`src/rtl/cache_control.sv`:
```
// cache_control: sequencing FSM for a 2-way set-associative, write-back,
// write-allocate cache. It decodes the CPU request against the datapath hit,
// LRU and dirty status. It drives the datapath load/select strobes and the
// physical-memory handshake, and keeps saturating hit/miss counters.
module cache_control #(
  parameter int CNT_WIDTH = 16
) (
  input  logic                 clk,
  input  logic                 reset,
  input  logic                 cache_read,
  input  logic                 cache_write,
  input  logic                 way1_hit,
  input  logic                 way2_hit,
  input  logic                 read_hit,
  input  logic                 write_hit,
  input  logic                 LRU_out,
  input  logic                 dirty_out,
  input  logic                 mem_resp,
  output logic                 R_W,
  output logic                 load_data_1,
  output logic                 load_data_2,
  output logic                 dirty_bit,
  output logic                 load_dirty_1,
  output logic                 load_dirty_2,
  output logic                 load_LRU,
  output logic                 LRU_in,
  output logic                 mem_read,
  output logic                 mem_write,
  output logic                 cache_resp,
  output logic [CNT_WIDTH-1:0] hit_count,
  output logic [CNT_WIDTH-1:0] miss_count
);

  typedef enum logic [1:0] {
    IDLE       = 2'd0,
    WRITE_BACK = 2'd1,
    ALLOCATE   = 2'd2
  } state_t;

  state_t                 state_reg;
  logic                   miss_flag_reg;
  logic [CNT_WIDTH-1:0]   hit_count_reg;
  logic [CNT_WIDTH-1:0]   miss_count_reg;

  logic       request;
  logic       rd_hit;
  logic       wr_hit;
  logic       any_hit;
  logic       miss;
  logic [1:0] way_hit_vec;
  logic [1:0] victim_vec;
  logic [1:0] load_data_vec;
  logic [1:0] load_dirty_vec;

  // Request decode; a simultaneous read and write is handled as a read, so the
  // write path is qualified with the absence of a read.
  always_comb begin
    request     = cache_read | cache_write;
    rd_hit      = cache_read & read_hit;
    wr_hit      = cache_write & ~cache_read & write_hit;
    any_hit     = rd_hit | wr_hit;
    miss        = request & ~any_hit;
    way_hit_vec = {way2_hit, way1_hit};
    victim_vec  = {LRU_out, ~LRU_out};
  end

  // Per-way array strobes: the hit way on a write hit, the victim way when the
  // fill data arrives.
  generate
    for (genvar gi = 0; gi < 2; gi++) begin : g_way
      assign load_data_vec[gi]  = ((state_reg == IDLE) & wr_hit & way_hit_vec[gi]) |
                                  ((state_reg == ALLOCATE) & mem_resp & victim_vec[gi]);
      assign load_dirty_vec[gi] = load_data_vec[gi];
    end
  endgenerate

  assign load_data_1  = load_data_vec[0];
  assign load_data_2  = load_data_vec[1];
  assign load_dirty_1 = load_dirty_vec[0];
  assign load_dirty_2 = load_dirty_vec[1];
  assign hit_count    = hit_count_reg;
  assign miss_count   = miss_count_reg;

  // Remaining outputs: Mealy on the request in IDLE, Moore in the memory states.
  always_comb begin
    R_W        = 1'b0;
    dirty_bit  = 1'b0;
    load_LRU   = 1'b0;
    LRU_in     = 1'b0;
    mem_read   = 1'b0;
    mem_write  = 1'b0;
    cache_resp = 1'b0;
    case (state_reg)
      IDLE: begin
        if (any_hit) begin
          cache_resp = 1'b1;
          load_LRU   = 1'b1;
          LRU_in     = way1_hit;
          R_W        = wr_hit;
          dirty_bit  = wr_hit;
        end
      end
      WRITE_BACK: begin
        R_W       = 1'b1;
        mem_write = 1'b1;
      end
      ALLOCATE: begin
        mem_read = 1'b1;
      end
      default: ;
    endcase
  end

  // State sequencing, miss flag and saturating performance counters.
  always_ff @(posedge clk) begin
    if (reset) begin
      state_reg      <= IDLE;
      miss_flag_reg  <= 1'b0;
      hit_count_reg  <= '0;
      miss_count_reg <= '0;
    end else begin
      case (state_reg)
        IDLE: begin
          if (miss) begin
            state_reg <= dirty_out ? WRITE_BACK : ALLOCATE;
          end
        end
        WRITE_BACK: begin
          if (mem_resp) begin
            state_reg <= ALLOCATE;
          end
        end
        ALLOCATE: begin
          if (mem_resp) begin
            state_reg <= IDLE;
          end
        end
        default: state_reg <= IDLE;
      endcase

      if (state_reg == IDLE && miss) begin
        miss_flag_reg <= 1'b1;
        if (miss_count_reg != '1) begin
          miss_count_reg <= miss_count_reg + 1'b1;
        end
      end

      if (cache_resp) begin
        miss_flag_reg <= 1'b0;
        if (!miss_flag_reg && hit_count_reg != '1) begin
          hit_count_reg <= hit_count_reg + 1'b1;
        end
      end
    end
  end

endmodule

```
`config.mk`:
```
export PLATFORM = ihp-sg13g2
export DESIGN_NAME = cache_control
export DESIGN_NICKNAME = d
export VERILOG_FILES = /design/src/rtl/cache_control.sv
export SDC_FILE = /design/constraint.sdc
export NUM_CORES = 1
export LEC_CHECK = 0
export ABC_CLOCK_PERIOD_IN_PS = 1300
export CORE_UTILIZATION = 50
export CTS_CLUSTER_SIZE = 5
export DETAILED_ROUTE_END_ITERATION = 8
export DONT_BUFFER_PORTS = 1
export GPL_TIMING_DRIVEN = 1
export PLACE_DENSITY = 0.67
export SYNTH_ARGS = -nofsm -noshare
export SYNTH_HDL_FRONTEND = slang
export SYNTH_SLANG_ARGS = --single-unit
```
`constraint.sdc`:
```
create_clock -name clk -period 1.3 [get_ports clk]
set_input_delay 0.26 -clock clk [delete_from_list [all_inputs] [get_ports clk]]
set_output_delay 0.26 -clock clk [all_outputs]
set_load 0.005 [all_outputs]
```
==> run metrics, run 1 <==
clock-pin slew on the worst setup and hold paths=approximately 0.04 ns; Syn Inst Count=between 200 and 250; internal power=~1800 uW; Overall Power=2120 uW; Post-route DRC=0; initial antenna violation count=0; vias after detailed routing=roughly 1.7k; I/O pins=54; peak fanout along the critical path=5; global routing's busiest layer=Metal2; CTS tree=done; leakage dissipation=approximately 0.17 uW; setup tns final=0 ns; Site Rows=21; status=completed; Required @ worst endpoint=1.41 ns; peak supply drop=3140 uV; GPL Wtd Cong=about 0.49; Yosys reg bits=35; Tap Cells=0; Max Slew Vio Count=0; CP startpoint kind=flop; worst relative slew slack=between 90% and 100%; Num CTS Buffers=9; Syn. warnings=1; Flop pwr share=between 60% and 70%; Hold Violations, Final=0; Core Area=approximately 0.0066 mm^2; crit share post-route=94.1%; vias in the first global route=1678; layout cell share with drive strength beyond 1=~6.3%; DIE WIDTH=119 um; Port-buffer cells=0; Pre-Repair DR Iteration Count=4; final WL=6200 um; final layout net count=309; sequential area share after synthesis=roughly half; dpl cell area=0.00395 mm^2; max-fanout violation count=0; FF-to-FF path depth=6; wire per inst=just over 20 um; Metal3 wire len=approximately 2800 um; Metal4 wire length=approximately 89 um; global-route wire length before repair=~10000 um; CP startpoint=miss_count[3]; Clk network pwr share=between 20% and 30%; Max-Cap Viols=0; ANT cells=0; hold_ws=0.0881 ns; Power Dens Cells=506 mW/mm^2; vias per inst=5.57; Die Footprint=approximately 0.014 mm^2; Hold Crit Start=reset; post-layout util=a little over three fifths; global routing usage on Metal2=16.1%; slew at the pin with the worst max-slew slack=about 0.24 ns; Overflow after GRT=0; Global Route Metal4 Usage=0%; WP data arrival=1.34 ns; Root Driver=buf_4; reg2reg start=miss_count[3]; Setup Viol. Count Final=0; Area growth, synth to finish=18.8%; Comb pwr share=roughly 5.0%; Setup Skew=~0.0043 ns; wl on Metal2=~3300 um; worst min path class=in2reg; GRT Total Usage=6.33%; ANT nets after route=0; Max Fclk=slightly above 800 MHz; final instance area=about 0.0042 mm^2; clk sinks=35; hold-critical path depth=1; Crit. End Element=flop; worst skew pair latency=around 0.22 ns; Post-Syn Area=roughly 0.0035 mm^2; initial detailed-routing violation count=86; GR Util Metal3=9.96%; Die Y=roughly 120 um; fin crit period=~1.2 ns; H-tree levels=3; worst-case clock buffer depth=2; largest net degree at the start of global routing=39; critical path class=reg2reg; Initial Util=53.2%; Switch Pwr=338 uW; Switching Share=around 16%; Synth Area per Inst=about 16 um^2; Final HPWL DP=roughly 4700 um; Synth cell types=29
==> layout make-up <==
class / count / area (um^2)
Tie cell: 35 / 254
Clock inverter: 5 / 27.2
Inverter: 12 / 65.3
Sequential cell: 35 / 1710
Multi-Input combinational cell: 164 / 1680
Clock buffer: 9 / 131
Timing Repair Buffer: 41 / 319
Fill cell: 355 / 2440
==> what timing repair did <==
item                       in CTS  in global routing
setup buffers                   0                  6
hold buffers                    0                  0
gates resized for setup         0                  3
setup endpoints to repair       0                 20
==> final timing paths <==
path	end	slack, ns
hold / removal	miss_count[2]	0.09
setup reg to reg	miss_count[14]	0.08
setup / recovery	miss_count[14]	0.08
hold reg to reg	miss_flag_reg	0.29
==> cell usage after synthesis <==
cell type  count  area (um^2)
a21o_1         5         63.5
a21oi_1       18          163
a221oi_1       2         29.0
a22oi_1        1         10.8
and2_1         6         54.4
and3_1         6         76.2
and4_1         5         72.6
and4_2         1         16.3
buf_1          9         65.3
buf_2          1         9.07
dfrbpq_1      35         1710
inv_1         12         65.3
mux2_1         4         72.6
nand2_1       12         87.1
nand2b_1       4         36.3
nand3_1       14          127
nand3b_1       1         12.7
nand4_1        5         54.4
nor2_1        25          181
nor2b_1        7         63.5
nor2b_2        1         12.7
nor3_1        16          145
nor4_1         8         87.1
nor4_2         2         43.5
o21ai_1        3         27.2
or2_1          6         54.4
or3_1          1         12.7
tiehi          1         7.26
xnor2_1       11          160
==> metrics by stage <==
step | setup slack [ns] | cells
after floorplan | 0.0616 | 256
after global placement | -0.0609 | 281
after detailed placement | -0.0757 | 281
after CTS | 0.00701 | 295
after global routing | -0.000635 | 301
final | 0.0772 | 301
==> worst max-delay path, cell delays in order, from the launching register on <==
cell and delay, ns:
dfrbpq_1 0.19, and4_2 0.21, nand3_1 0.11, buf_2 0.12, nor4_2 0.23, and4_1 0.21
nor3_1 0.03
==> kinds of logic after synthesis <==
group	synth area share, %
buffers and inverters	3.96
XOR/XNOR	4.53
AND/OR/NAND/NOR	32.3
multiplexers	2.06
flip-flops	48.6
AO/OA/AOI/OAI	8.34
other	0.206
==> metal layers <==
layer,vias to the layer above,part of all wire (%)
Metal1,921,-
Metal4,0,1.4
Metal3,24,46
Metal2,733,53
Metal5,-,0
==> cells in the final DEF, fill, tap and decap left out, types with 2 or more instances in the layout <==
master | Yosys | final
a21o_1 | 5 | 5
a21oi_1 | 18 | 18
a221oi_1 | 2 | 2
and2_1 | 6 | 6
and3_1 | 6 | 6
and4_1 | 5 | 5
buf_1 | 9 | 37
buf_2 | 1 | 3
buf_4 | 0 | 9
dfrbpq_1 | 35 | 35
inv_1 | 12 | 17
mux2_1 | 4 | 4
nand2_1 | 12 | 12
nand2b_1 | 4 | 4
nand3_1 | 14 | 14
nand4_1 | 5 | 5
nor2_1 | 25 | 24
nor2b_1 | 7 | 7
nor3_1 | 16 | 16
nor4_1 | 8 | 7
nor4_2 | 2 | 3
o21ai_1 | 3 | 3
or2_1 | 6 | 6
tiehi | 1 | 35
xnor2_1 | 11 | 11
==> power by group through the flow <==
stage,clock [uW],sequential [uW],combinational [uW]
final,532,1480,106
after CTS,549,1480,97.2
after floorplan,0,1500,78.8
after global placement,0,1500,95.2
after global routing,601,1480,120
after detailed placement,0,1500,96.5
No activity file was read; power rests on OpenSTA's default activity.
==> run 2, diff against run 1 <==
--- a/config.mk
+++ b/config.mk
@@ -5,6 +5,7 @@
 export SDC_FILE = /design/constraint.sdc
 export NUM_CORES = 1
 export LEC_CHECK = 0
+export ABC_AREA = 1
 export ABC_CLOCK_PERIOD_IN_PS = 1300
 export CORE_UTILIZATION = 50
 export CTS_CLUSTER_SIZE = 5
@@ -15,3 +16,4 @@
 export SYNTH_ARGS = -nofsm -noshare
 export SYNTH_HDL_FRONTEND = slang
 export SYNTH_SLANG_ARGS = --single-unit
+export TNS_END_PERCENT = 20
==> run metrics, run 2 <==
hold-fix buffers at CTS=0 (unchanged); Syn. warnings=1 (unchanged); Yosys reg bits=35 (unchanged); WP data arrival=1.59 ns (+0.25 ns); initial detailed-routing violation count=73 (-15%); internal power=1960 uW (+10%); DIE WIDTH=118 um (-0.71%); vias per inst=4.85 (-13%); crit share post-route=115% (+21 points); WP buf/inv=1 (unchanged); Comb pwr share=15.5% (+11 points); critical path class=reg2reg; worst-case clock buffer depth=2 (unchanged); Hold Violations, Final=0 (unchanged); layout cell share with drive strength beyond 1=14.2% (+7.9 points); sequential area share after synthesis=49.6% (+1.0 points); largest net degree at the start of global routing=25 (-36%); initial antenna violation count=0 (unchanged); Top delay family on crit path=simple AND/OR/NAND/NOR gates; Root Driver=buf_4; GPL Wtd Cong=0.472 (-2.8%); Crit. End Element=flop; Initial Util=52.7% (-0.46 points); ANT nets after route=0 (unchanged); leakage dissipation=0.147 uW (-11%); failing checks=negative setup slack; Power Dens Cells=568 mW/mm^2 (+12%); peak fanout along the critical path=8 (+3); final WL=6310 um (+1.7%); Switch Pwr=528 uW (+56%); Required @ worst endpoint=1.39 ns (-0.02 ns); setup tns final=-2.84 ns (-2.84 ns); clk sinks=35 (unchanged); most common cell after layout, fill and taps aside=buf_1; Core Area=0.00655 mm^2 (-1.1%); global-route wire length before repair=10200 um (+2.3%); most frequent cells in the layout=buf_1 (65), inv_1 (38), tiehi (35); worst min path class=in2reg; I/O pins=54 (unchanged); delay of the slowest critical-path stage=0.19 ns (-0.04 ns); Post-route DRC=0 (unchanged); Final HPWL DP=4980 um (+6.0%); worst skew pair latency=0.22 ns (about the same); RSZ-0062 raised after global routing=yes; worst relative slew slack=92.5% (+1.9 points); status=complete, but fails checks; synth top area cells=dfrbpq_1 (50%), nand2_1 (7.4%), nor2_1 (7.4%), a21oi_1 (6.0%), inv_1 (5.4%); H-tree levels=3 (unchanged); Max-Cap Viols=0 (unchanged); Synth Area per Inst=14.2 um^2 (-10%); Num CTS Buffers=9 (unchanged); Flop pwr share=63.0% (-6.9 points); area share of the largest cell type after synthesis=49.6% (+1.0 points); Die Y=118 um (-0.71%); area leader, netlist=dfrbpq_1; Tap Cells=0 (unchanged); wire per inst=17.9 um (-13%); Critical Path, Cell by Cell=nand2_2 -> nor3_2 -> nand4_1 -> nor3_2 -> nand3_1 -> nor3_2 -> nand3_1 -> buf_2 -> nand2_1 -> nand2_1 -> a21oi_1; fin crit period=1.50 ns (+0.276 ns); clock-pin slew on the worst setup and hold paths=0.04 ns (about the same); Post-Syn Area=0.00345 mm^2 (-2.0%); Area growth, synth to finish=26.8%; vias after detailed routing=1707 (+1.7%); Pre-Repair DR Iteration Count=4 (unchanged); CTS tree=done; Port-buffer cells=0 (unchanged); Setup Viol. Count Final=16 (+16); Synth Flop Type=dfrbpq_1; Most common cell on crit path=nor3_2; slowest stage cell on the critical path=dfrbpq_2; peak supply drop=4200 uV (+34%); Synth cell types=24 (-17%); Overflow after GRT=0 (unchanged); ANT cells=0 (unchanged); hold_ws=0.0885 ns (+0.000444 ns); vias in the first global route=1746 (+4.1%); Die Footprint=0.0140 mm^2 (-1.4%); Setup Skew=0.00667 ns (+0.00233 ns); Max Slew Vio Count=0 (unchanged); Site Rows=21 (unchanged); Synth top cells by count=dfrbpq_1 (35), nand2_1 (35), nor2_1 (35); max-fanout violation count=0 (unchanged); Clk network pwr share=21.5% (-3.6 points); CP startpoint kind=flop; Max Fclk=667 MHz (-18%); Syn Inst Count=243 (+9.5%); GRT Total Usage=6.56% (+0.23 points); final setup margin=-0.198 ns (-0.276 ns); slew at the pin with the worst max-slew slack=0.188 ns (-0.0469 ns); final layout net count=358 (+16%); Switching Share=21.2% (+5.3 points); Filler cells=362 (+2.0%)
==> run 2: cell types whose count changed after synthesis, sizes merged, moves of 10 or more <==
cell   change
nand2     +25
nor4      -10
nor2      +10
inv       +23
==> run 2: final timing paths <==
kind / from / endpoint / slack [ns] / depth (start not counted)
setup / recovery: miss_count[1] / miss_count[1] / -0.20 / 11
hold reg to reg: miss_flag_reg / miss_flag_reg / 0.32 / 2
setup reg to reg: miss_count[1] / miss_count[1] / -0.20 / 11
hold / removal: reset / miss_count[15] / 0.09 / 1
==> run 2: layout make-up <==
| cell class | instances | area, um^2 | share of cell area [%] |
|---|---|---|---|
| Inverter | 35 | 194 | 4.43 |
| Sequential cell | 35 | 1720 | 39.2 |
| Multi-Input combinational cell | 162 | 1530 | 34.9 |
| Clock inverter | 5 | 27.2 | 0.621 |
| Clock buffer | 11 | 145 | 3.31 |
| Tie cell | 35 | 254 | 5.80 |
| Timing Repair Buffer | 69 | 512 | 11.7 |
==> run 2: metal layers <==
layer / track usage, % / vias to the layer above / routed length, um
Metal5: 0 / - / 0
Metal4: 0 / 0 / 31
Metal1: - / 980 / -
Metal2: 15.3 / 717 / 3230
Metal3: 11.4 / 10 / 3050
==> run 2: logic make-up (layout without fill, tap and decap cells) <==
family	Yosys count	after routing	share of synthesized area, %
AOI/OAI and AO/OA	31	31	8.61
xor gates and xnor gates	5	5	2.10
buffers and inverters	45	120	8.82
DFF	35	35	49.6
other	1	35	0.210
and+or+nand+nor	126	126	30.6
==> run 2: repair_timing <==
action / in CTS / in global routing
endpoints found under the setup margin: 17 / 33
pin swaps: 1 / 4
resized for setup: 3 / 25
setup buffers: 4 / 3
==> run 2: power by group through the flow <==
stage / Clock (uW) / Sequential (uW) / Combinational (uW)
global placement: 0 / 1580 / 353
detailed placement: 0 / 1580 / 353
global route: 611 / 1570 / 445
CTS: 559 / 1570 / 359
finish: 535 / 1570 / 387
floorplan: 0 / 1590 / 227
==> run 2: stage by stage <==
step	util (%)	setup slack (ns)	area, um^2	cells	power [uW]
after floorplan	-	-0.210	3710	277	1820
after global placement	61.8	-0.157	4050	329	1940
after detailed placement	61.8	-0.149	4050	329	1940
after CTS	65.1	-0.160	4260	349	2480
after global routing	66.9	-0.353	4380	352	2630
final	66.9	-0.198	4380	352	2490
==> run 3, diff against run 2 <==
--- a/config.mk
+++ b/config.mk
@@ -6,7 +6,7 @@
 export NUM_CORES = 1
 export LEC_CHECK = 0
 export ABC_AREA = 1
-export ABC_CLOCK_PERIOD_IN_PS = 1300
+export ABC_CLOCK_PERIOD_IN_PS = 1900
 export CORE_UTILIZATION = 50
 export CTS_CLUSTER_SIZE = 5
 export DETAILED_ROUTE_END_ITERATION = 8
==> constraint.sdc (replaced) <==
create_clock -name clk -period 1.9 [get_ports clk]
set_input_delay 0.38 -clock clk [delete_from_list [all_inputs] [get_ports clk]]
set_output_delay 0.38 -clock clk [all_outputs]
set_load 0.005 [all_outputs]
==> run metrics, run 3 (synthesized netlist as in run 2, its figures left out) <==
status=completed; Pre-Repair DR Iteration Count=4 (unchanged); Max-Cap Viols=0 (unchanged); worst-case clock buffer depth=2 (unchanged); CP startpoint kind=flop; Num CTS Buffers=9 (unchanged); initial detailed-routing violation count=46 (-37%); Initial Util=52.7% (unchanged); hold-fix buffers at CTS=0 (unchanged); max-fanout violation count=0 (unchanged); Setup Viol. Count Final=0 (-16); Die Y=118 um (unchanged); vias per inst=5.15 (+6.2%); Tap Cells=0 (unchanged); critical path class=reg2reg; global-route wire length before repair=9110 um (-11%); Hold Violations, Final=0 (unchanged); ANT cells=0 (unchanged); ANT nets after route=0 (unchanged); Core Area=0.00655 mm^2 (unchanged); Setup Skew=0.00644 ns (-0.000232 ns); CTS resizes=0 (-3); Die Footprint=0.0140 mm^2 (unchanged); dpl cell area=0.00364 mm^2 (-10%); Crit. End Element=flop; leakage dissipation=0.185 uW (+26%); Metal4 wire length=67 um (+120%); worst skew pair latency=0.22 ns (about the same); worst relative slew slack=91.1% (-1.4 points); DIE WIDTH=118 um (unchanged); final WL=5870 um (-7.0%); Post-route DRC=0 (unchanged); fin crit period=1.65 ns (+0.147 ns); Power Dens Cells=428 mW/mm^2 (-25%); Required @ worst endpoint=2.00 ns (+0.61 ns); Max Fclk=608 MHz (-8.9%); CTS tree=done; Overflow after GRT=0 (unchanged); I/O pins=54 (unchanged); layout cell share with drive strength beyond 1=5.90% (-8.3 points); clk sinks=35 (unchanged); setup tns final=0 ns (+2.84 ns); worst min path class=in2reg; slew at the pin with the worst max-slew slack=0.224 ns (+0.0354 ns); peak supply drop=7290 uV (+74%); peak fanout along the critical path=7 (-1); RSZ-0062 raised after global routing=no; largest net degree at the start of global routing=25 (unchanged); wl on Metal2=3430 um (+6.4%); final instance area=0.00380 mm^2 (-13%); Max Slew Vio Count=0 (unchanged); GRT Total Usage=6.08% (-0.49 points); Port-buffer cells=0 (unchanged); clock-pin slew on the worst setup and hold paths=0.04 ns (about the same); initial antenna violation count=0 (unchanged); Root Driver=buf_4; Highest Signal Layer=Metal5; wire per inst=20.4 um (+14%); Final HPWL DP=4710 um (-5.3%); vias after detailed routing=1483 (-13%); Overall Power=1630 uW (-35%); vias in the first global route=1447 (-17%); most frequent cells in the layout=inv_1 (39), nand2_1 (35), dfrbpq_1 (35), tiehi (35), nor2_1 (34); crit share post-route=86.6% (-29 points); most common cell after layout, fill and taps aside=inv_1; H-tree levels=3 (unchanged); final layout net count=296 (-17%); postcts setup bufs=0 (-4); WP data arrival=1.75 ns (+0.16 ns); Site Rows=21 (unchanged); Area growth, synth to finish=10.0%; GPL Wtd Cong=0.474 (+0.51%); Metal3 wire len=2360 um (-23%)
run 3: final timing paths:
| path | cells past startpoint | to | from | slack (ns) |
|---|---|---|---|---|
| setup / recovery | 11 | miss_count[7] | miss_count[1] | 0.25 |
| hold / removal | 1 | miss_count[11] | reset | 0.21 |
| setup reg to reg | 11 | miss_count[7] | miss_count[1] | 0.25 |
| hold reg to reg | 2 | miss_flag_reg | miss_flag_reg | 0.31 |
run 3: critical path: stages, from the launching register on:
cell	delay, ns
dfrbpq_1	0.22
nand2_2	0.08
nor3_2	0.10
nand4_1	0.15
nor3_2	0.15
nand3_1	0.19
nor3_2	0.13
nand3_1	0.11
buf_1	0.16
nand2_2	0.10
nand2_1	0.07
a21oi_1	0.07
run 3: area by class of cell:
class,instances,area (um^2)
multi-input cells,162,1430
flip-flops and latches,35,1710
fillers,357,2750
clock inverters,5,27.2
tie cells,35,254
repair buffers,7,50.8
clock buffers,9,131
inverters,35,192
run 3: report_power, final:
part	internal, uW	switching, uW
registers	1050	30.5
logic	55.7	133
clock network	181	173
run 3: per-layer routing:
metal	vias up	global-route usage, %
Metal5	-	0
Metal4	3	0
Metal3	20	8.99
Metal2	596	16.3
Metal1	864	-
run 3: stage by stage:
step / hold slack, ns / util, % / cells / setup WS, ns
after detailed placement: 0.305 / 55.5 / 274 / 0.173
after floorplan: 0.279 / - / 277 / 0.321
after global placement: 0.297 / 55.5 / 274 / 0.198
after global routing: 0.192 / 58.0 / 288 / 0.0456
after CTS: 0.207 / 57.9 / 288 / 0.247
final: 0.209 / 58.0 / 288 / 0.255
